This run uses the ASAP7 PDK with modified .lib files. The gates' delay, capacitance and power values were changed, so the results differ from those of the original ASAP7. The other PDK files (.lef, .gds, wire RC) are unchanged.

==> src/rtl/boot_loader.sv <==
// Boot-stream loader: parses a word-count header, copies the payload into
// instruction memory byte by byte, then releases the CPU once the XOR checksum matches.
//
// state     | meaning
// ----------+--------------------------------------------------------
// S_HDR_HI  | waiting for high byte of word count
// S_HDR_LO  | waiting for low byte of word count; range check
// S_PAYLOAD | streaming payload bytes into imem, accumulating XOR
// S_CSUM    | waiting for checksum byte
// S_DONE    | image verified, CPU released (sticky until rst)
// S_ERR     | length or checksum failure, CPU held (sticky until rst)
module boot_loader #(
  parameter int DEPTH_WORDS = 256,
  parameter int ADDR_W      = 10
) (
  input  logic              clk,
  input  logic              rst,
  input  logic              in_valid,
  input  logic [7:0]        in_byte,
  output logic              in_ready,
  output logic              imem_we,
  output logic [ADDR_W-1:0] imem_waddr,
  output logic [7:0]        imem_wdata,
  output logic              cpu_rst,
  output logic              done,
  output logic              error,
  output logic [15:0]       word_count
);

  localparam logic [2:0] S_HDR_HI  = 3'd0;
  localparam logic [2:0] S_HDR_LO  = 3'd1;
  localparam logic [2:0] S_PAYLOAD = 3'd2;
  localparam logic [2:0] S_CSUM    = 3'd3;
  localparam logic [2:0] S_DONE    = 3'd4;
  localparam logic [2:0] S_ERR     = 3'd5;

  localparam logic [16:0] DEPTH_N = 17'(DEPTH_WORDS);

  logic [2:0]  state;
  logic [17:0] byte_cnt;
  logic [7:0]  csum;
  logic        accept;
  logic [15:0] hdr_n;
  logic [17:0] last_idx;

  assign accept   = in_valid & in_ready;
  assign hdr_n    = {word_count[15:8], in_byte};
  // Only meaningful while in S_PAYLOAD, where word_count is known to be non-zero.
  assign last_idx = {word_count, 2'b00} - 18'd1;

  assign in_ready = (state == S_HDR_HI) || (state == S_HDR_LO) ||
                    (state == S_PAYLOAD) || (state == S_CSUM);
  assign done     = (state == S_DONE);
  assign error    = (state == S_ERR);
  assign cpu_rst  = (state != S_DONE);

  always_ff @(posedge clk) begin
    if (rst) begin
      state      <= S_HDR_HI;
      word_count <= 16'd0;
      byte_cnt   <= 18'd0;
      csum       <= 8'd0;
      imem_we    <= 1'b0;
      imem_waddr <= '0;
      imem_wdata <= 8'd0;
    end else begin
      imem_we <= 1'b0;
      if (accept) begin
        case (state)
          S_HDR_HI: begin
            word_count[15:8] <= in_byte;
            state            <= S_HDR_LO;
          end
          S_HDR_LO: begin
            word_count[7:0] <= in_byte;
            if ({1'b0, hdr_n} > DEPTH_N)
              state <= S_ERR;
            else if (hdr_n == 16'd0)
              state <= S_CSUM;
            else
              state <= S_PAYLOAD;
          end
          S_PAYLOAD: begin
            // Range check on the header keeps byte_cnt below 4*DEPTH_WORDS here.
            imem_we    <= 1'b1;
            imem_waddr <= byte_cnt[ADDR_W-1:0];
            imem_wdata <= in_byte;
            csum       <= csum ^ in_byte;
            byte_cnt   <= byte_cnt + 18'd1;
            if (byte_cnt == last_idx)
              state <= S_CSUM;
          end
          S_CSUM: begin
            state <= (in_byte == csum) ? S_DONE : S_ERR;
          end
          default: begin
          end
        endcase
      end
    end
  end

endmodule

==> config.mk <==
export PLATFORM = asap7
export DESIGN_NAME = boot_loader
export DESIGN_NICKNAME = d
export VERILOG_FILES = /design/src/rtl/boot_loader.sv
export SDC_FILE = /design/constraint.sdc
export NUM_CORES = 1
export LEC_CHECK = 0
export BC_NLDM_LIB_FILES = /design/modified/asap7sc7p5t_AO_RVT_FF_nldm_211120.lib /design/modified/asap7sc7p5t_INVBUF_RVT_FF_nldm_220122.lib /design/modified/asap7sc7p5t_OA_RVT_FF_nldm_211120.lib /design/modified/asap7sc7p5t_SIMPLE_RVT_FF_nldm_211120.lib /design/modified/asap7sc7p5t_SEQ_RVT_FF_nldm_220123.lib
export BUFFER_PORTS_ARGS = -buffer_cell BUFx2_ASAP7_75t_R
export CORE_MARGIN = 1.5
export CORE_UTILIZATION = 60
export CORNER = BC
export CTS_BUF_LIST = BUFx8_ASAP7_75t_R
export CTS_CLUSTER_DIAMETER = 8
export DETAILED_ROUTE_END_ITERATION = 10
export GPL_ROUTABILITY_DRIVEN = 0
export PLACE_DENSITY = 0.85
export SLEW_MARGIN = 0
export SYNTH_ARGS = -nofsm -noshare
export SYNTH_HDL_FRONTEND = slang
export SYNTH_SLANG_ARGS = --single-unit
==> constraint.sdc <==
# times in ps, capacitances in fF
create_clock -name clk -period 290 [get_ports clk]
set_clock_uncertainty 10 [all_clocks]
set_input_delay 29 -clock clk [delete_from_list [all_inputs] [get_ports clk]]
set_output_delay 29 -clock clk [all_outputs]
set_load 10 [all_outputs]
==> asap7_excerpts/config.mk <==
# From asap7/config.mk (excerpt)
# The design's config.mk overrides what is set with ?=.
export DONT_USE_CELLS          = *x1p*_ASAP7* *xp*_ASAP7*
export DONT_USE_CELLS          += SDF* ICG*
export MIN_ROUTING_LAYER       ?= M2
export MIN_CLK_ROUTING_LAYER   ?= M4
export MAX_ROUTING_LAYER       ?= M7
==> asap7_excerpts/tech.lef <==
# From asap7/lef/asap7_tech_1x_201209.lef (excerpt)
LAYER M2
  TYPE ROUTING ;
  DIRECTION HORIZONTAL ;
  WIDTH 0.018 ;
  PITCH 0.045 0.036 ;
END M2
LAYER M3
  TYPE ROUTING ;
  DIRECTION VERTICAL ;
  PITCH 0.036 ;
  WIDTH 0.018 ;
END M3
LAYER M4
  TYPE ROUTING ;
  DIRECTION HORIZONTAL ;
  PITCH 0.048 ;
  WIDTH 0.024 ;
END M4
LAYER M5
  TYPE ROUTING ;
  DIRECTION VERTICAL ;
  PITCH 0.048 ;
  WIDTH 0.024 ;
END M5
LAYER M6
  TYPE ROUTING ;
  DIRECTION HORIZONTAL ;
  PITCH 0.064 ;
  WIDTH 0.032 ;
END M6
LAYER M7
  TYPE ROUTING ;
  DIRECTION VERTICAL ;
  PITCH 0.064 ;
  WIDTH 0.032 ;
  TYPE ROUTING ;
  DIRECTION VERTICAL ;
END M7
# From asap7/lef/asap7sc7p5t_28_R_1x_220121a.lef (excerpt)
SITE asap7sc7p5t
  CLASS CORE ;
  SIZE 0.054 BY 0.270 ;
END asap7sc7p5t
==> asap7_excerpts/setRC.tcl <==
# From asap7/setRC.tcl (excerpt)
# Resistance in kohm and capacitance in fF, per um of wire. Final timing uses extracted values instead.
set_layer_rc -layer M2 -resistance 4.62311E-02 -capacitance 1.84542E-01
set_layer_rc -layer M3 -resistance 3.63251E-02 -capacitance 1.53955E-01
set_layer_rc -layer M4 -resistance 2.03083E-02 -capacitance 1.89434E-01
set_layer_rc -layer M5 -resistance 1.93005E-02 -capacitance 1.71593E-01
set_layer_rc -layer M6 -resistance 1.18619E-02 -capacitance 1.76146E-01
set_layer_rc -layer M7 -resistance 1.25311E-02 -capacitance 1.47030E-01
set_wire_rc -signal -resistance 3.23151E-02 -capacitance 1.73323E-01
set_wire_rc -clock -resistance 5.13971E-02 -capacitance 1.44549E-01
==> asap7_excerpts/modified/cells.lib <==
/* modified .lib: these are not the original PDK's values */
/* An excerpt, not the whole library; the values are the modified ones that the flow read. It holds,
   for a selection of cell families, the type with the most instances after synthesis of run 1. Some
   cells of the worst setup path after layout of run 1 are included. Delay tables are given for some
   arcs of that path, cut to the rows and columns near its slews and loads. The other tables are
   samples, cut to their first index points. Units and nominal conditions, the same in each file,
   are given once. Other cells, attributes and tables are omitted. */
/* /design/modified/asap7sc7p5t_AO_RVT_FF_nldm_211120.lib (modified) */
library (asap7sc7p5t_AO_RVT_FF_nldm_211120) {
  delay_model : table_lookup;
  capacitive_load_unit (1,ff);
  leakage_power_unit : "1pW";
  time_unit : "1ps";
  voltage_unit : "1V";
  nom_voltage : 0.77;
  lu_table_template (delay_template_7x7_x1) {
    variable_1 : input_net_transition;
    variable_2 : total_output_net_capacitance;
  }
  cell (AO21x1_ASAP7_75t_R) {
    area : 0.08748;
    leakage_power () {
      value : 50.0292;
    }
    pin (Y) {
      direction : output;
      function : "(A1 * A2) + (B)";
      timing () {
        related_pin : "A1";
        timing_sense : positive_unate;
        timing_type : combinational;
        cell_rise (delay_template_7x7_x1) {
          index_1 ("5, 10");
          index_2 ("0.72, 1.44");
          values ( \
            "10.0905, 11.952", \
            "10.809, 12.6735" \
          );
        }
      }
    }
    pin (A1) {
      direction : input;
      capacitance : 0.496006;
      rise_capacitance : 0.496006;
      fall_capacitance : 0.489278;
    }
    pin (A2) {
      direction : input;
      capacitance : 0.507338;
      rise_capacitance : 0.507338;
      fall_capacitance : 0.507201;
    }
    pin (B) {
      direction : input;
      capacitance : 0.50757;
      rise_capacitance : 0.501454;
      fall_capacitance : 0.50757;
    }
  }
}
/* /design/modified/asap7sc7p5t_INVBUF_RVT_FF_nldm_220122.lib (modified) */
library (asap7sc7p5t_INVBUF_RVT_FF_nldm_211120) {
  lu_table_template (delay_template_7x7_x1) {
    variable_1 : input_net_transition;
    variable_2 : total_output_net_capacitance;
  }
  cell (BUFx2_ASAP7_75t_R) {
    area : 0.0729;
    leakage_power () {
      value : 73.062;
    }
    pin (Y) {
      direction : output;
      function : "A";
      timing () {
        related_pin : "A";
        timing_sense : positive_unate;
        timing_type : combinational;
        cell_rise (delay_template_7x7_x1) {
          index_1 ("5, 10, 20");
          index_2 ("1.44, 2.88, 5.76");
          values ( \
            "16.2979, 19.2352, 24.4436", \
            "18.2563, 21.186, 26.3976", \
            "21.7268, 24.6383, 29.8366" \
          );
        }
      }
    }
    pin (A) {
      direction : input;
      capacitance : 0.513567;
      rise_capacitance : 0.513567;
      fall_capacitance : 0.513268;
    }
  }
  cell (INVx1_ASAP7_75t_R) {
    area : 0.04374;
    leakage_power () {
      value : 20.8744;
    }
    pin (Y) {
      direction : output;
      function : "!A";
      timing () {
        related_pin : "A";
        timing_sense : negative_unate;
        timing_type : combinational;
        cell_rise (delay_template_7x7_x1) {
          index_1 ("5, 10, 20");
          index_2 ("0.72, 1.44");
          values ( \
            "4.63325, 6.39499", \
            "5.95176, 7.89517", \
            "7.81771, 10.3991" \
          );
        }
      }
    }
    pin (A) {
      direction : input;
      capacitance : 0.587996;
      rise_capacitance : 0.587963;
      fall_capacitance : 0.587996;
    }
  }
}
/* /design/modified/asap7sc7p5t_OA_RVT_FF_nldm_211120.lib (modified) */
library (asap7sc7p5t_OA_RVT_FF_nldm_211120) {
  lu_table_template (delay_template_7x7_x1) {
    variable_1 : input_net_transition;
    variable_2 : total_output_net_capacitance;
  }
  power_lut_template (power_template_7x7_x1) {
    variable_1 : input_transition_time;
    variable_2 : total_output_net_capacitance;
  }
  cell (OA211x2_ASAP7_75t_R) {
    area : 0.11664;
    leakage_power () {
      value : 101.08;
    }
    pin (Y) {
      direction : output;
      function : "(A1 * B * C) + (A2 * B * C)";
      internal_power () {
        related_pin : "C";
        when : "(!A1 * A2 * B)";
        rise_power (power_template_7x7_x1) {
          index_1 ("5, 10, 20");
          index_2 ("1.44, 2.88, 5.76");
          values ( \
            "0.292664, 0.300315, 0.31209", \
            "0.28995, 0.297342, 0.309219", \
            "0.286581, 0.292826, 0.296468" \
          );
        }
      }
    }
    pin (A1) {
      direction : input;
      capacitance : 0.562813;
      rise_capacitance : 0.558105;
      fall_capacitance : 0.562813;
    }
    pin (A2) {
      direction : input;
      capacitance : 0.593236;
      rise_capacitance : 0.59287;
      fall_capacitance : 0.593236;
    }
    pin (B) {
      direction : input;
      capacitance : 0.454498;
      rise_capacitance : 0.454498;
      fall_capacitance : 0.447503;
    }
    pin (C) {
      direction : input;
      capacitance : 0.465151;
      rise_capacitance : 0.465151;
      fall_capacitance : 0.456708;
    }
  }
  cell (OAI21x1_ASAP7_75t_R) {
    area : 0.11664;
    pin (Y) {
      direction : output;
      function : "(!A1 * !A2) + (!B)";
      timing () {
        related_pin : "A2";
        timing_sense : negative_unate;
        timing_type : combinational;
        cell_rise (delay_template_7x7_x1) {
          index_1 ("10, 20, 40");
          index_2 ("0.72, 1.44");
          values ( \
            "11.1721, 13.5909", \
            "13.4903, 16.2532", \
            "16.8524, 20.2263" \
          );
        }
      }
    }
    pin (A1) {
      direction : input;
      capacitance : 1.28878;
      rise_capacitance : 1.28878;
      fall_capacitance : 1.27392;
    }
    pin (A2) {
      direction : input;
      capacitance : 1.12208;
      rise_capacitance : 1.12071;
      fall_capacitance : 1.12208;
    }
    pin (B) {
      direction : input;
      capacitance : 1.43405;
      rise_capacitance : 1.4334;
      fall_capacitance : 1.43405;
    }
  }
}
/* /design/modified/asap7sc7p5t_SIMPLE_RVT_FF_nldm_211120.lib (modified) */
library (asap7sc7p5t_SIMPLE_RVT_FF_nldm_250407) {
  lu_table_template (delay_template_7x7) {
    variable_1 : input_net_transition;
    variable_2 : total_output_net_capacitance;
  }
  power_lut_template (power_template_7x7) {
    variable_1 : input_transition_time;
    variable_2 : total_output_net_capacitance;
  }
  cell (AND3x1_ASAP7_75t_R) {
    area : 0.08748;
    cell_leakage_power : 39.3342;
    leakage_power () {
      value : 39.3342;
    }
    pin (Y) {
      direction : output;
      function : "(A * B * C)";
    }
    pin (A) {
      direction : input;
      capacitance : 0.496525;
      rise_capacitance : 0.495841;
      fall_capacitance : 0.496525;
    }
    pin (B) {
      direction : input;
      capacitance : 0.46546;
      rise_capacitance : 0.46546;
      fall_capacitance : 0.45697;
    }
    pin (C) {
      direction : input;
      capacitance : 0.490517;
      rise_capacitance : 0.490517;
      fall_capacitance : 0.481443;
    }
  }
  cell (AND3x2_ASAP7_75t_R) {
    area : 0.10206;
    pin (Y) {
      direction : output;
      function : "(A * B * C)";
      timing () {
        related_pin : "B";
        timing_sense : positive_unate;
        timing_type : combinational;
        cell_rise (delay_template_7x7) {
          index_1 ("5, 10, 20");
          index_2 ("1.44, 2.88");
          values ( \
            "22.9495, 26.2302", \
            "24.0364, 27.3175", \
            "26.2777, 29.558" \
          );
        }
      }
    }
    pin (A) {
      direction : input;
      capacitance : 0.497136;
      rise_capacitance : 0.496481;
      fall_capacitance : 0.497136;
    }
    pin (B) {
      direction : input;
      capacitance : 0.465375;
      rise_capacitance : 0.465375;
      fall_capacitance : 0.457026;
    }
    pin (C) {
      direction : input;
      capacitance : 0.490594;
      rise_capacitance : 0.490594;
      fall_capacitance : 0.481594;
    }
  }
  cell (NAND2x1_ASAP7_75t_R) {
    area : 0.08748;
    cell_leakage_power : 35.7812;
    leakage_power () {
      value : 35.7812;
    }
    pin (Y) {
      direction : output;
      function : "(!A) + (!B)";
      timing () {
        related_pin : "A";
        timing_sense : negative_unate;
        timing_type : combinational;
        cell_rise (delay_template_7x7) {
          index_1 ("5, 10, 20");
          index_2 ("0.72, 1.44");
          values ( \
            "7.057, 8.87905", \
            "8.54852, 10.3815", \
            "11.1878, 13.3687" \
          );
        }
      }
    }
    pin (A) {
      direction : input;
      capacitance : 1.04661;
      rise_capacitance : 1.04661;
      fall_capacitance : 1.01395;
    }
    pin (B) {
      direction : input;
      capacitance : 1.04813;
      rise_capacitance : 1.04657;
      fall_capacitance : 1.04813;
    }
  }
  cell (NOR2x1_ASAP7_75t_R) {
    area : 0.08748;
    cell_leakage_power : 25.2301;
    leakage_power () {
      value : 25.2301;
    }
    pin (Y) {
      direction : output;
      function : "(!A * !B)";
      timing () {
        related_pin : "A";
        timing_sense : negative_unate;
        timing_type : combinational;
        cell_rise (delay_template_7x7) {
          index_1 ("5, 10, 20");
          index_2 ("0.72, 1.44");
          values ( \
            "5.97205, 7.63477", \
            "7.04476, 8.76055", \
            "8.42676, 10.4725" \
          );
        }
      }
    }
    pin (A) {
      direction : input;
      capacitance : 0.947813;
      rise_capacitance : 0.915893;
      fall_capacitance : 0.947813;
    }
    pin (B) {
      direction : input;
      capacitance : 0.960645;
      rise_capacitance : 0.960645;
      fall_capacitance : 0.95894;
    }
  }
  cell (OR3x1_ASAP7_75t_R) {
    area : 0.08748;
    cell_leakage_power : 64.0699;
    leakage_power () {
      value : 64.0699;
    }
    pin (Y) {
      direction : output;
      function : "(A) + (B) + (C)";
      timing () {
        related_pin : "B";
        timing_sense : positive_unate;
        timing_type : combinational;
        cell_fall (delay_template_7x7) {
          index_1 ("20, 40");
          index_2 ("0.72, 1.44, 2.88, 5.76");
          values ( \
            "24.947, 27.7839, 32.5149, 40.725", \
            "28.8461, 31.7763, 36.6623, 45.0209" \
          );
        }
      }
    }
    pin (A) {
      direction : input;
      capacitance : 0.666769;
      rise_capacitance : 0.666769;
      fall_capacitance : 0.665516;
    }
    pin (B) {
      direction : input;
      capacitance : 0.625451;
      rise_capacitance : 0.613489;
      fall_capacitance : 0.625451;
    }
    pin (C) {
      direction : input;
      capacitance : 0.659193;
      rise_capacitance : 0.645826;
      fall_capacitance : 0.659193;
    }
  }
  cell (OR4x1_ASAP7_75t_R) {
    area : 0.10206;
    pin (Y) {
      direction : output;
      function : "(A) + (B) + (C) + (D)";
      timing () {
        related_pin : "D";
        timing_sense : positive_unate;
        timing_type : combinational;
        cell_fall (delay_template_7x7) {
          index_1 ("20, 40");
          index_2 ("2.88, 5.76");
          values ( \
            "39.2539, 48.0324", \
            "42.0351, 50.8885" \
          );
        }
      }
    }
    pin (A) {
      direction : input;
      capacitance : 0.670069;
      rise_capacitance : 0.670069;
      fall_capacitance : 0.668488;
    }
    pin (B) {
      direction : input;
      capacitance : 0.625918;
      rise_capacitance : 0.614187;
      fall_capacitance : 0.625918;
    }
    pin (C) {
      direction : input;
      capacitance : 0.624581;
      rise_capacitance : 0.611659;
      fall_capacitance : 0.624581;
    }
    pin (D) {
      direction : input;
      capacitance : 0.643052;
      rise_capacitance : 0.629003;
      fall_capacitance : 0.643052;
    }
  }
  cell (OR5x1_ASAP7_75t_R) {
    area : 0.11664;
    pin (Y) {
      direction : output;
      function : "(A) + (B) + (C) + (D) + (E)";
      timing () {
        related_pin : "E";
        timing_sense : positive_unate;
        timing_type : combinational;
        cell_fall (delay_template_7x7) {
          index_1 ("10, 20, 40, 80");
          index_2 ("1.44, 2.88, 5.76");
          values ( \
            "39.4173, 45.1477, 54.5766", \
            "41.0345, 46.7569, 56.1717", \
            "43.6902, 49.4184, 58.8683", \
            "47.1419, 53.0421, 62.6265" \
          );
        }
      }
    }
    pin (A) {
      direction : input;
      capacitance : 0.578687;
      rise_capacitance : 0.578687;
      fall_capacitance : 0.576745;
    }
    pin (B) {
      direction : input;
      capacitance : 0.532928;
      rise_capacitance : 0.521306;
      fall_capacitance : 0.532928;
    }
    pin (C) {
      direction : input;
      capacitance : 0.530883;
      rise_capacitance : 0.518698;
      fall_capacitance : 0.530883;
    }
    pin (D) {
      direction : input;
      capacitance : 0.531298;
      rise_capacitance : 0.518165;
      fall_capacitance : 0.531298;
    }
    pin (E) {
      direction : input;
      capacitance : 0.572882;
      rise_capacitance : 0.558913;
      fall_capacitance : 0.572882;
    }
  }
  cell (XOR2x2_ASAP7_75t_R) {
    area : 0.16038;
    cell_leakage_power : 111.981;
    leakage_power () {
      value : 111.981;
    }
    pin (Y) {
      direction : output;
      function : "(A * !B) + (!A * B)";
      timing () {
        related_pin : "A";
        timing_sense : non_unate;
        timing_type : combinational;
        cell_rise (delay_template_7x7) {
          index_1 ("5, 10, 20");
          index_2 ("1.44, 2.88, 5.76");
          values ( \
            "18.0726, 20.0952, 23.5384", \
            "19.2206, 21.2465, 24.6889", \
            "21.2171, 23.2447, 26.6893" \
          );
        }
      }
      internal_power () {
        related_pin : "B";
        rise_power (power_template_7x7) {
          index_1 ("5, 10, 20");
          index_2 ("1.44, 2.88");
          values ( \
            "1.81153, 1.83045", \
            "1.79437, 1.81712", \
            "1.78466, 1.80599" \
          );
        }
      }
    }
    pin (A) {
      direction : input;
      capacitance : 1.09541;
      rise_capacitance : 1.01059;
      fall_capacitance : 1.09541;
    }
    pin (B) {
      direction : input;
      capacitance : 1.18991;
      rise_capacitance : 1.18991;
      fall_capacitance : 1.18272;
    }
  }
}
/* /design/modified/asap7sc7p5t_SEQ_RVT_FF_nldm_220123.lib (modified) */
library (asap7sc7p5t_SEQ_RVT_FF_nldm_220123) {
  lu_table_template (delay_template_7x7) {
    variable_1 : input_net_transition;
    variable_2 : total_output_net_capacitance;
  }
  power_lut_template (passive_power_template_7x1) {
    variable_1 : input_transition_time;
  }
  cell (DFFHQNx1_ASAP7_75t_R) {
    area : 0.2916;
    leakage_power () {
      value : 96.4467;
    }
    pin (QN) {
      direction : output;
      function : "IQN";
      timing () {
        related_pin : "CLK";
        timing_sense : non_unate;
        timing_type : rising_edge;
        cell_fall (delay_template_7x7) {
          index_1 ("10, 20, 40");
          index_2 ("2.88, 5.76");
          values ( \
            "34.0451, 41.0437", \
            "36.1859, 43.1868", \
            "39.2826, 46.2833" \
          );
        }
      }
    }
    pin (CLK) {
      direction : input;
      capacitance : 0.443708;
      rise_capacitance : 0.439832;
      fall_capacitance : 0.443708;
      internal_power () {
        when : "(!D * !QN)";
        fall_power (passive_power_template_7x1) {
          index_1 ("5, 10, 20");
          values ( \
            "0.737237, 0.731286, 0.72599" \
          );
        }
      }
    }
    pin (D) {
      direction : input;
      capacitance : 0.528147;
      rise_capacitance : 0.528147;
      fall_capacitance : 0.526368;
    }
    ff (IQN,IQNN) {
      clocked_on : "CLK";
      next_state : "!D";
    }
  }
}
(results with the modified .lib)
### Word level (Yosys, flattened, before mapping)

Cells that the tools add are included.

| word-level totals | value |
|---|---|
| bits in registers | 64 |
| input port bits | 11 |
| output and inout bits | 39 |
| logic and storage cells | 40 |

| cells by class | value |
|---|---|
| $add $sub $neg | 2 |
| order comparisons | 1 |
| eq/ne operators | 9 |
| mux-type cells | 6 |
| bitwise gates (word level) | 3 |
| reductions and logical operators | 11 |

Operator list:

| operator | count |
|---|---|
| $add A18 B1 Y18 const B | 1 |
| $eq A18 B18 Y1 | 1 |
| $sub A18 B1 Y18 const B | 1 |
| $gt A16 B9 Y1 const B | 1 |
| $logic_not A16 Y1 | 1 |
| $pmux W3 S4 | 1 |
| $eq A8 B8 Y1 | 1 |
| $xor A8 B8 Y8 | 1 |
| $eq A3 B2 Y1 const B | 2 |
| $eq A3 B3 Y1 const B | 2 |
| $mux W3 | 2 |
| $reduce_and A2 Y1 | 3 |
| $reduce_bool A4 Y1 | 1 |
| $eq A3 B1 Y1 const B | 1 |
| $logic_not A3 Y1 | 1 |
| $logic_or A1 B1 Y1 | 3 |
| $mux W1 | 3 |
| $ne A3 B3 Y1 const B | 1 |
| $reduce_and A3 Y1 | 1 |
| $ne A2 B1 Y1 const B | 1 |
| $reduce_or A2 Y1 | 1 |
| $and A1 B1 Y1 | 1 |
| $not A1 Y1 | 1 |

### Longest topological paths before layout

Gate-level depths: netlist of run 1.

| logic depth | value |
|---|---|
| word-level depth | 7 |
| gate-level depth with buffers | 7 |
| gate-level depth less buffers | 6 |

### Worst setup path after synthesis of run 1

No wires, ideal clock.

| path | value |
|---|---|
| kind | register to register |
| from | register state[2] |
| to | register byte_cnt[16] |
| library setup time | 12.1 ps |
| arrival | 252.4 ps |
| data required time | 267.9 ps |
| setup slack | 15.5 ps |
| cell stages (with the launch flop) | 8 |
| buffers on the path | 1 |
| clock period less this slack | 274.5 ps |
| path through | DFFHQNx1 NAND2x1 OR5x1 BUFx6f OR4x1 OR4x1 OAI21x1 AND3x2 |

| on the way | value |
|---|---|
| word-level cells in the longest chain between the ends | 6 |
| elaborated cells on any way between the ends | 9 |
| classes of those cells | eq/ne: 3; bitwise: 1; reduce/logical: 5 |

RTL lines:

| element | RTL line | RTL |
|---|---|---|
| from (decl) | 39 | `logic [2:0] state;` |
| from (signal assigned) | 94 | `state <= (in_byte == csum) ? S_DONE : S_ERR;` |
| $eq A3 B1 Y1 / $logic_not A3 Y1 (equally long branches) | 51 | `assign in_ready = (state == S_HDR_HI) \|\| (state == S_HDR_LO) \|\|` |
| $logic_or A1 B1 Y1 (2 in a row) | 51 |  |
| $logic_or A1 B1 Y1 | 52 | `(state == S_PAYLOAD) \|\| (state == S_CSUM);` |
| $and A1 B1 Y1 | 46 | `assign accept = in_valid & in_ready;` |
| $reduce_and A2 Y1 (no line) (*) | -- |  |
| to (signal assigned) | 89 | `byte_cnt <= byte_cnt + 18'd1;` |
| to (decl) | 40 | `logic [17:0] byte_cnt;` |

Every way passes the cells marked *; elsewhere a longest branch is shown, timed or not.
A chain may end at the register's enable or synchronous reset.

### Worst setup path after layout of run 1

| path | value |
|---|---|
| from | register byte_cnt[1] |
| to | register byte_cnt[16] |

| on the way | value |
|---|---|
| word-level cells in the longest chain between the ends | 1 |

RTL lines:

| element | RTL line |
|---|---|
| $add A18 B1 Y18 | 89 |

No other way between the ends.

### The excerpt's cells in the synthesized netlist of run 1

Instances and area:

| cell type | count | area (µm²) |
|---|---|---|
| DFFHQNx1 | 64 | 18.662 |
| INVx1 | 41 | 1.793 |
| XOR2x2 | 35 | 5.613 |
| NAND2x1 | 30 | 2.624 |
| OA211x2 | 27 | 3.149 |
| AO21x1 | 20 | 1.750 |
| AND3x1 | 19 | 1.662 |
| BUFx2 | 18 | 1.312 |
| NOR2x1 | 16 | 1.400 |
| OR3x1 | 11 | 0.962 |
| OR4x1 | 6 | 0.612 |
| OAI21x1 | 4 | 0.467 |
| OR5x1 | 2 | 0.233 |
| AND3x2 | 1 | 0.102 |
| other types (10) | 69 | 7.917 |
| total | 363 | 48.260 |

### Worst setup path after layout of run 1, arc by arc

Extracted parasitics: loads include the wires, and delays are computed at the effective capacitance, not at the whole load.

| start of the path | value |
|---|---|
| kind | register to register |
| launch clock arrival | 49.8 ps |

Arc by arc:

| cell type | arc | edge in and out | input wire delay (ps) | slew at the input (ps) | fanout | load capacitance (fF) | arc delay (ps) |
|---|---|---|---|---|---|---|---|
| DFFHQNx1 | CLK to QN | rise to fall | 0.0 | 12.9 | 5 | 4.69 | 38.9 |
| OR3x1 | B to Y | fall to fall | 0.2 | 27.7 | 3 | 2.52 | 32.8 |
| OR5x1 | E to Y | fall to fall | 0.2 | 20.1 | 4 | 3.56 | 48.7 |
| OR4x1 | D to Y | fall to fall | 0.8 | 30.4 | 5 | 4.14 | 44.3 |
| OR4x1 | D to Y | fall to fall | 0.4 | 31.5 | 3 | 3.06 | 41.3 |
| OAI21x1 | A2 to Y | fall to rise | 0.3 | 25.0 | 1 | 0.53 | 13.6 |
| AND3x2 | B to Y | rise to rise | 0.0 | 18.1 | 1 | 0.57 | 23.9 |

| end of the path | value |
|---|---|
| arrival | 295.2 ps |
| data required time | 323.1 ps |
| setup slack | 27.9 ps |

(results with the modified .lib)
==> results.sh, run 1 <==
export IMPL_yosys_most_used_dff="DFFHQNx1"
export IMPL_clk_pin_slew_ps=15
export IMPL_ir_drop_v=0.00591
export IMPL_synth_area_leaders="DFFHQNx1 39%, XOR2x2 12%, OA211x2 6.5%, NAND2x1 5.4%, XNOR2x2 5.3%"
export IMPL_drv_slew=0
export IMPL_syn_area_sq_um=48.3
export IMPL_grt_total_usage=0.0778
export IMPL_setup_worst_path_class="flop to flop"
export IMPL_cts_buffers_inserted=9
export IMPL_crit_chain="OR3x1, OR5x1, OR4x1, OR4x1, OAI21x1, AND3x2"
export IMPL_clockBufferDepth=2
export IMPL_core_sq_um=77.0
export IMPL_finalCriticalPeriod_ps=262
export IMPL_drv_cap=0
export IMPL_setup_violations=0
export IMPL_p_switching_mw=0.238
export IMPL_ff2ff_setup_slack_ps=28
export IMPL_initial_utilization=0.627
export IMPL_endpoint_kind="flop"
export IMPL_cts_resized=0
export IMPL_synth_most_common_cell="DFFHQNx1"
export IMPL_cp_buffers_inverters=0
export IMPL_htree_num_levels=3
export IMPL_clock_power_share=0.399
export IMPL_synth_seq_cells=64
export IMPL_hold_class="input port to flop"
export IMPL_fin_ws_ps=27.9
export IMPL_io_buffers=49
export IMPL_p_seq_frac=0.360
export IMPL_postCtsSetupBuffers=0
export IMPL_vias=3245
export IMPL_seq_area_frac_synth=0.387
export IMPL_drive_above_1_share=0.433
export IMPL_chipHeight_um=12.0
export IMPL_synth_top_cell_by_area="DFFHQNx1"
export IMPL_cpMaxStageDelayCell="OR5x1"
export IMPL_setup_tns_ps=0
export IMPL_holdWs_ps=7.80
export IMPL_maxSlewHeadroom=0.678
export IMPL_cts_tree="built"
export IMPL_cts_hold_buf=1
export IMPL_r2r_cells=6
export IMPL_rsz0062_at_grt="false"
export IMPL_hold_viol=0
export IMPL_worstReg2RegStart="byte_cnt[1]"
export IMPL_first_pass_iters=2
export IMPL_status="finished, final reports clean"
export IMPL_synth_cell_types=24
export IMPL_viasPerCell=6.76
export IMPL_min_period_over_period=0.904
export IMPL_yosys_warnings=1
export IMPL_routedWlPerCell_um=1.80
export IMPL_pwr_share_comb=0.241
export IMPL_leakage_nw=26.2
export IMPL_power_mw=1.02
export IMPL_path_common_cell="OR4x1"
export IMPL_crit_path_start_kind="flop"
export IMPL_cp_data_arrival_time_ps=295
export IMPL_min_path_cells=3
export IMPL_io_pins=50
export IMPL_grt_max_degree=53
export IMPL_synth_nets=374
export IMPL_antenna_cells=0
export IMPL_min_from="rst"
export IMPL_clock_latency_ps=51
export IMPL_die_area_sq_um=143
export IMPL_rows=32
export IMPL_synthTopCellsByCount="64 x DFFHQNx1, 41 x INVx1, 35 x XOR2x2"
export IMPL_postSynthCellCount=363
export IMPL_tightest_slew_ps=103
export IMPL_routed_wl_um=864
export IMPL_die_w_um=12.0
export IMPL_grt_pass1_vias=3042
export IMPL_syn2layout_area_growth_pct=14.3
export IMPL_clock_root_buffer="BUFx8"
export IMPL_place_ws_ps=26.9
export IMPL_critPathMaxFanout=5
export IMPL_hpwl_um=651
export IMPL_synth_top_cell_area_share=0.387
export IMPL_cpPeakStageDelay_ps=49
export IMPL_timing_rr_end="byte_cnt[16]"
export IMPL_syn_avg_cell_area_sq_um=0.133
export IMPL_clock_sinks=64
export IMPL_nets=422
export IMPL_power_density_mw_per_mm2=18600
export IMPL_drtIter0Drc=52
export IMPL_grt_pass1_wl_um=1410
export IMPL_intPower_mw=0.785
export IMPL_hold_path_end="imem_wdata[0]"
export IMPL_drc_errors=0
export IMPL_switching_share=0.233
export IMPL_grt_overflow=0
export IMPL_max_freq_mhz=3820
export IMPL_drtAntennaViolNets=0
export IMPL_synthArstFlopShare=0
export IMPL_worstPathRequired_ps=323
export IMPL_cp_top_family="simple AND/OR/NAND/NOR gates"
-- cell type report --
type | instances | area (sq um)
Clock buffer | 11 | 1.92
Clock inverter | 5 | 0.379
Fill cell | 387 | 21.8
Inverter | 41 | 1.79
Multi-Input combinational cell | 239 | 26.3
Sequential cell | 64 | 18.7
Tap cell | 64 | 1.87
Timing Repair Buffer | 56 | 4.17
-- power by group through the flow --
stage	registers (mW)	clock network, mW	logic, mW
2_1_floorplan	0.379	0	0.209
3_3_place_gp	0.379	0	0.244
3_5_place_dp	0.379	0	0.246
4_1_cts	0.368	0.410	0.247
5_1_grt	0.369	0.421	0.254
6_report	0.368	0.408	0.247
-- cells in the final DEF (no fill, tap or decap), drive strengths merged --
master  count
AND2       16
AND3       20
AND4       14
AND5        4
AO21       20
AO32        1
AOI21       2
AOI211      1
BUF        67
DFFHQN     64
INV        46
NAND2      30
NOR2       16
OA21       11
OA211      27
OAI21       4
OR2         3
OR3        11
OR4         6
OR5         2
XNOR2      16
XOR2       35
-- state kept, by name, summed over array words and instances, names as in the netlist --
register,flops
imem_we,1
imem_wdata,8
state,3
imem_waddr,10
byte_cnt,18
word_count,16
csum,8
-- per-stage QoR --
| step | area (sq um) | instances | util |
|---|---|---|---|
| 6_report | 55.1 | 480 | 0.716 |
| 5_1_grt | 55.1 | 480 | 0.716 |
| 2_1_floorplan | 48.3 | 363 | - |
| 3_3_place_gp | 52.8 | 463 | 0.685 |
| 4_1_cts | 55.1 | 480 | 0.716 |
| 3_5_place_dp | 52.8 | 463 | 0.685 |
-- layer usage --
layer / global-route usage / vias to the layer above / wire length (um)
M7: 0 / - / 0
M6: 0 / 0 / 0
M5: 0.0150 / 2 / 20
M4: 0.0346 / 38 / 83
M3: 0.165 / 171 / 441
M2: 0.163 / 1721 / 319
M1: - / 1313 / -
-- how the worst max path moves through the flow --
stage,end,slack [ps],from,cells after the start
floorplan,byte_cnt[16],16,state[2],7
global route,byte_cnt[16],21,byte_cnt[1],6
finish,byte_cnt[16],28,byte_cnt[1],6
CTS,byte_cnt[16],29,byte_cnt[1],6
detailed placement,byte_cnt[16],27,byte_cnt[1],6
global placement,byte_cnt[16],30,byte_cnt[1],6
-- cell families after synthesis --
kind of cell,synth area share
compound gates,0.145
simple gates,0.231
buf+inv,0.0674
flops,0.387
xor+xnor,0.169
-- tightest hold or removal path, cell delays in order --
cell	delay, ps
BUFx2	14
BUFx3	25
NOR2x1	10
(Power assumes the default switching activity.)
==> run 2, diff against run 1 <==
CORE_UTILIZATION = 59   (was 60)
PLACE_DENSITY = 0.84   (was 0.85)
(results with the modified .lib)
==> run 2 against run 1 <==
  * Die area rose by 1.3%
  * Clock power fell by 3%
  * Non-clock buffer count did not move
  * Critical endpoint unchanged
  * Power fell by 1.2%
  * Flip-flop and latch count did not move
  * Worst setup slack improved by 1.3 ps
  * Count of clock-buffer cells in the layout did not move
  * Combinational power barely moved
==> results.sh, run 2 (same netlist as run 1, synthesis figures left out) <==
export IMPL_io_pins=50
export IMPL_cts_tree="built"
export IMPL_power_density_mw_per_mm2=18300
export IMPL_grtUsagem4=0.0278
export IMPL_crit_chain="OR3x1, OR5x1, OR4x1, OR4x1, OAI21x1, AND3x2"
export IMPL_largest_register="byte_cnt"
export IMPL_fill_cells=406
export IMPL_clockBufferDepth=2
export IMPL_syn2layout_area_growth_pct=14.2
export IMPL_final_common_cell="DFFHQNx1"
export IMPL_worstPathRequired_ps=323
export IMPL_postCtsSetupBuffers=0
export IMPL_rsz0062_at_grt="false"
export IMPL_drtAntennaViolNets=0
export IMPL_nets=422
export IMPL_ir_drop_v=0.00506
export IMPL_grt_total_usage=0.0757
export IMPL_clk_pin_slew_ps=13
export IMPL_tightest_slew_ps=93.3
export IMPL_setup_violations=0
export IMPL_chipHeight_um=12.0
export IMPL_vias=3205
export IMPL_die_area_sq_um=145
export IMPL_cpMaxStageDelayCell="OR5x1"
export IMPL_setup_worst_path_class="flop to flop"
export IMPL_clock_sinks=64
export IMPL_hpwl_um=666
export IMPL_r2r_cells=6
export IMPL_maxSlewHeadroom=0.709
export IMPL_cts_buffers_inserted=9
export IMPL_setup_tns_ps=0
export IMPL_drive_above_1_share=0.431
export IMPL_endpoint_kind="flop"
export IMPL_cp_data_arrival_time_ps=294
export IMPL_largest_reg_flops=18
export IMPL_drv_cap=0
export IMPL_reg_top3="byte_cnt: 18 flops, word_count: 16 flops, imem_waddr: 10 flops"
export IMPL_holdWs_ps=7.63
export IMPL_drtIter0Drc=103
export IMPL_clock_latency_ps=51
export IMPL_initial_utilization=0.601
export IMPL_hold_viol=0
export IMPL_clock_root_buffer="BUFx8"
export IMPL_leakage_nw=26.2
export IMPL_path_common_cell="OR4x1"
export IMPL_cp_depth=6
export IMPL_routed_wl_um=876
export IMPL_io_buffers=49
export IMPL_cp_buffers_inverters=0
export IMPL_grt_pass1_wl_um=1450
export IMPL_core_sq_um=80.4
export IMPL_min_period_over_period=0.899
export IMPL_drv_slew=0
export IMPL_final_cell_mix="64 x DFFHQNx1, 50 x BUFx2, 42 x INVx1"
export IMPL_grt_use_m2=0.163
export IMPL_grt_pass1_vias=3062
export IMPL_grt_max_degree=30
export IMPL_antenna_cells=0
export IMPL_finalCriticalPeriod_ps=261
export IMPL_first_pass_iters=3
export IMPL_m3_usage=0.152
export IMPL_top_usage_layer="M2"
export IMPL_crit_path_start_kind="flop"
export IMPL_hold_class="input port to flop"
export IMPL_rows=33
export IMPL_max_freq_mhz=3830
export IMPL_die_w_um=12.0
export IMPL_cpPeakStageDelay_ps=46
export IMPL_routedWlPerCell_um=1.82
export IMPL_grt_overflow=0
export IMPL_viasPerCell=6.66
export IMPL_critPathMaxFanout=5
export IMPL_min_path_cells=2
export IMPL_drc_errors=0
export IMPL_cp_top_family="simple AND/OR/NAND/NOR gates"
export IMPL_status="finished, final reports clean"
export IMPL_htree_num_levels=3
[run 2: cell types whose count changed in the layout (fill, tap and decap cells not counted)]
cell and change:
BUFx3 -1, BUFx6f +1, INVx3 +2, INVx4 -2, INVx5 -1
[run 2: metal layers]
metal / share of wire / wire length, um
M4: 0.090 / 79
M7: 0 / 0
M6: 0 / 0
M5: 0.027 / 24
M3: 0.49 / 432
M2: 0.39 / 339
[run 2: path summary, 6_finish.rpt]
kind                         end   startpoint  slack [ps]
setup / recovery    byte_cnt[16]  byte_cnt[1]          29
setup reg to reg    byte_cnt[16]  byte_cnt[1]          29
hold reg to reg         state[2]     state[2]          25
hold / removal    word_count[10]   in_byte[2]           8
[run 2: power by group]
| part | total, mW | internal (mW) | switching, mW |
|---|---|---|---|
| clock | 0.395 | 0.284 | 0.111 |
| combinational | 0.247 | 0.141 | 0.105 |
| sequential | 0.368 | 0.354 | 0.0142 |
[run 2: layout make-up]
class | instances | area (sq um) | share of cell area
clock inverters | 4 | 0.248 | 0.00450
inverters | 41 | 1.79 | 0.0325
flip-flops and latches | 64 | 18.7 | 0.339
well taps | 66 | 1.92 | 0.0349
multi-input cells | 239 | 26.3 | 0.478
repair buffers | 56 | 4.23 | 0.0767
clock buffers | 11 | 1.92 | 0.0349
[run 2: what timing repair did]
| item | CTS | global route |
|---|---|---|
| setup endpoints to repair | 0 | 0 |
| resized for setup | 0 | 0 |
| hold buffers | 1 | 0 |
| hold endpoints to repair | 1 | 0 |
[run 2: stage by stage]
step	setup WS [ps]	cells	cell area (sq um)	power [mW]	util
CTS	31.0	481	55.1	1.01	0.686
detailed placement	29.9	465	52.9	0.625	0.658
global placement	32.9	465	52.9	0.624	0.658
finish	29.2	481	55.1	1.01	0.686
global route	24.2	481	55.1	1.03	0.686
floorplan	15.5	363	48.3	0.589	-
==> run 3, diff against run 2 <==
clock period = 310 ps   (was 290 ps; I/O delays follow)
(results with the modified .lib)
==> run 3 against run 2 <==
  * Hold slack lost 6.5 ps
  * Final cell count shrank 0.62%
  * Sequential power shrank 5.7%
  * Combinational power shrank 8.1%
  * Non-clock buffer count shrank 2
  * Flip-flop and latch count is the same
  * Sequential share of layout area grew 0.23 points
==> results.sh, run 3 (same netlist as run 1, synthesis figures left out) <==
export IMPL_status="finished, final reports clean"
export IMPL_viasPerCell=6.68
export IMPL_clockBufferDepth=2
export IMPL_rows=33
export IMPL_endpoint_kind="flop"
export IMPL_leakage_nw=25.9
export IMPL_drv_slew=0
export IMPL_path_common_cell="OR4x1"
export IMPL_nets=420
export IMPL_seqCellArea_sq_um=18.7
export IMPL_grt_overflow=0
export IMPL_grt_max_degree=53
export IMPL_final_cell_mix="64 x DFFHQNx1, 50 x BUFx2, 42 x INVx1"
export IMPL_routed_wl_um=869
export IMPL_intPower_mw=0.706
export IMPL_routedWlPerCell_um=1.82
export IMPL_syn2layout_area_growth_pct=13.4
export IMPL_chipHeight_um=12.0
export IMPL_drive_above_1_share=0.427
export IMPL_setup_tns_ps=0
export IMPL_crit_chain="OR3x1, OR5x1, OR4x1, OR4x1, OAI21x1, AND3x2"
export IMPL_tightest_slew_ps=98.2
export IMPL_hold_class="input port to flop"
export IMPL_setup_violations=0
export IMPL_hold_viol=0
export IMPL_die_w_um=12.0
export IMPL_p_seq_frac=0.376
export IMPL_min_period_over_period=0.823
export IMPL_maxSlewHeadroom=0.693
export IMPL_ir_drop_v=0.00430
export IMPL_multiInputGateArea_sq_um=26.3
export IMPL_power_density_mw_per_mm2=16800
export IMPL_layoutNonFillerInstCount=478
export IMPL_clock_latency_ps=50
export IMPL_clock_sinks=64
export IMPL_cp_data_arrival_time_ps=288
export IMPL_critPathMaxFanout=5
export IMPL_r2r_cells=6
export IMPL_hpwl_um=664
export IMPL_drv_cap=0
export IMPL_grt_pass1_vias=3082
export IMPL_dp_cells=463
export IMPL_switching_share=0.234
export IMPL_drc_errors=0
export IMPL_die_area_sq_um=145
export IMPL_rsz0062_at_grt="false"
export IMPL_first_pass_iters=2
export IMPL_final_common_cell="DFFHQNx1"
export IMPL_place_ws_ps=54.1
export IMPL_cts_buffers_inserted=9
export IMPL_clock_power_share=0.378
export IMPL_min_path_cells=2
export IMPL_max_freq_mhz=3920
export IMPL_crit_path_start_kind="flop"
export IMPL_core_sq_um=80.4
export IMPL_vias=3191
export IMPL_clock_root_buffer="BUFx8"
export IMPL_p_switching_mw=0.216
export IMPL_fin_ws_ps=55.0
export IMPL_pwr_share_comb=0.246
export IMPL_setup_worst_path_class="flop to flop"
export IMPL_antenna_cells=0
export IMPL_cts_tree="built"
export IMPL_io_pins=50
export IMPL_worstPathRequired_ps=343
export IMPL_fill_cells=423
export IMPL_largest_reg_flops=18
export IMPL_clk_pin_slew_ps=13
export IMPL_drtAntennaViolNets=0
export IMPL_reg_top3="byte_cnt: 18 flops, word_count: 16 flops, imem_waddr: 10 flops"
export IMPL_cpMaxStageDelayCell="OR4x1"
export IMPL_grt_pass1_wl_um=1400
export IMPL_drtIter0Drc=72
export IMPL_htree_num_levels=3
export IMPL_grt_total_usage=0.0730
export IMPL_io_buffers=49
export IMPL_ff2ff_setup_slack_ps=55
export IMPL_initial_utilization=0.601
export IMPL_cpPeakStageDelay_ps=43
export IMPL_finalCriticalPeriod_ps=255
export IMPL_largest_register="byte_cnt"
-- run 3: cell count changes in the layout (fill, tap and decap cells not counted) --
| cell | change |
|---|---|
| BUFx8 | -1 |
| BUFx6f | -1 |
| BUFx3 | -1 |
| INVx4 | +2 |
| INVx3 | -2 |
-- run 3: worst max-delay path: cells and delay by family (launching register included) --
kind / cells / cell delay, ps
AO/OA/AOI/OAI: 1 / 14
flip-flops: 1 / 39
AND/OR/NAND/NOR: 5 / 184
-- run 3: final cells by class --
type | count | share of cell area
multi-input combinational | 239 | 0.481
sequential | 64 | 0.341
timing repair buffer | 54 | 0.0730
tap | 66 | 0.0352
inverter | 41 | 0.0328
clock buffer | 10 | 0.0320
clock inverter | 4 | 0.00506
-- run 3: final timing paths --
check | end | startpoint
max | byte_cnt[16] | byte_cnt[1]
min | state[2] | rst
max reg2reg | byte_cnt[16] | byte_cnt[1]
min reg2reg | state[2] | state[2]
-- run 3: repair_timing --
| action | in CTS | in global routing |
|---|---|---|
| resized for setup | 0 | 0 |
| setup buffers | 0 | 0 |
| hold buffers | 1 | 0 |
| endpoints found under the setup margin | 0 | 0 |
| hold endpoints to repair | 1 | 0 |
-- run 3: metrics by stage --
step                instance area, sq um  hold WS, ps  utilization  total power [mW]
floorplan                           48.3         18.3            -             0.551
detailed placement                  52.6         24.6        0.655             0.583
finish                              54.7         1.18        0.681             0.922
CTS                                 54.7         1.16        0.681             0.922
global placement                    52.6         24.1        0.655             0.581
global route                        54.7        0.762        0.681             0.939
-- run 3: power groups by stage --
stage / logic (mW) / clock network, mW / registers, mW
floorplan: 0.196 / 0 / 0.355
global placement: 0.224 / 0 / 0.356
detailed placement: 0.226 / 0 / 0.357
CTS: 0.227 / 0.348 / 0.347
global route: 0.233 / 0.359 / 0.347
finish: 0.227 / 0.348 / 0.347
-- run 3: per-layer routing --
layer | GRT usage | up-vias | routed length (um)
M2 | 0.152 | 1678 | 328
M6 | 0 | 0 | 0
M3 | 0.154 | 170 | 443
M7 | 0 | - | 0
M4 | 0.0241 | 36 | 74
M1 | - | 1307 | -
M5 | 0.0231 | 0 | 23
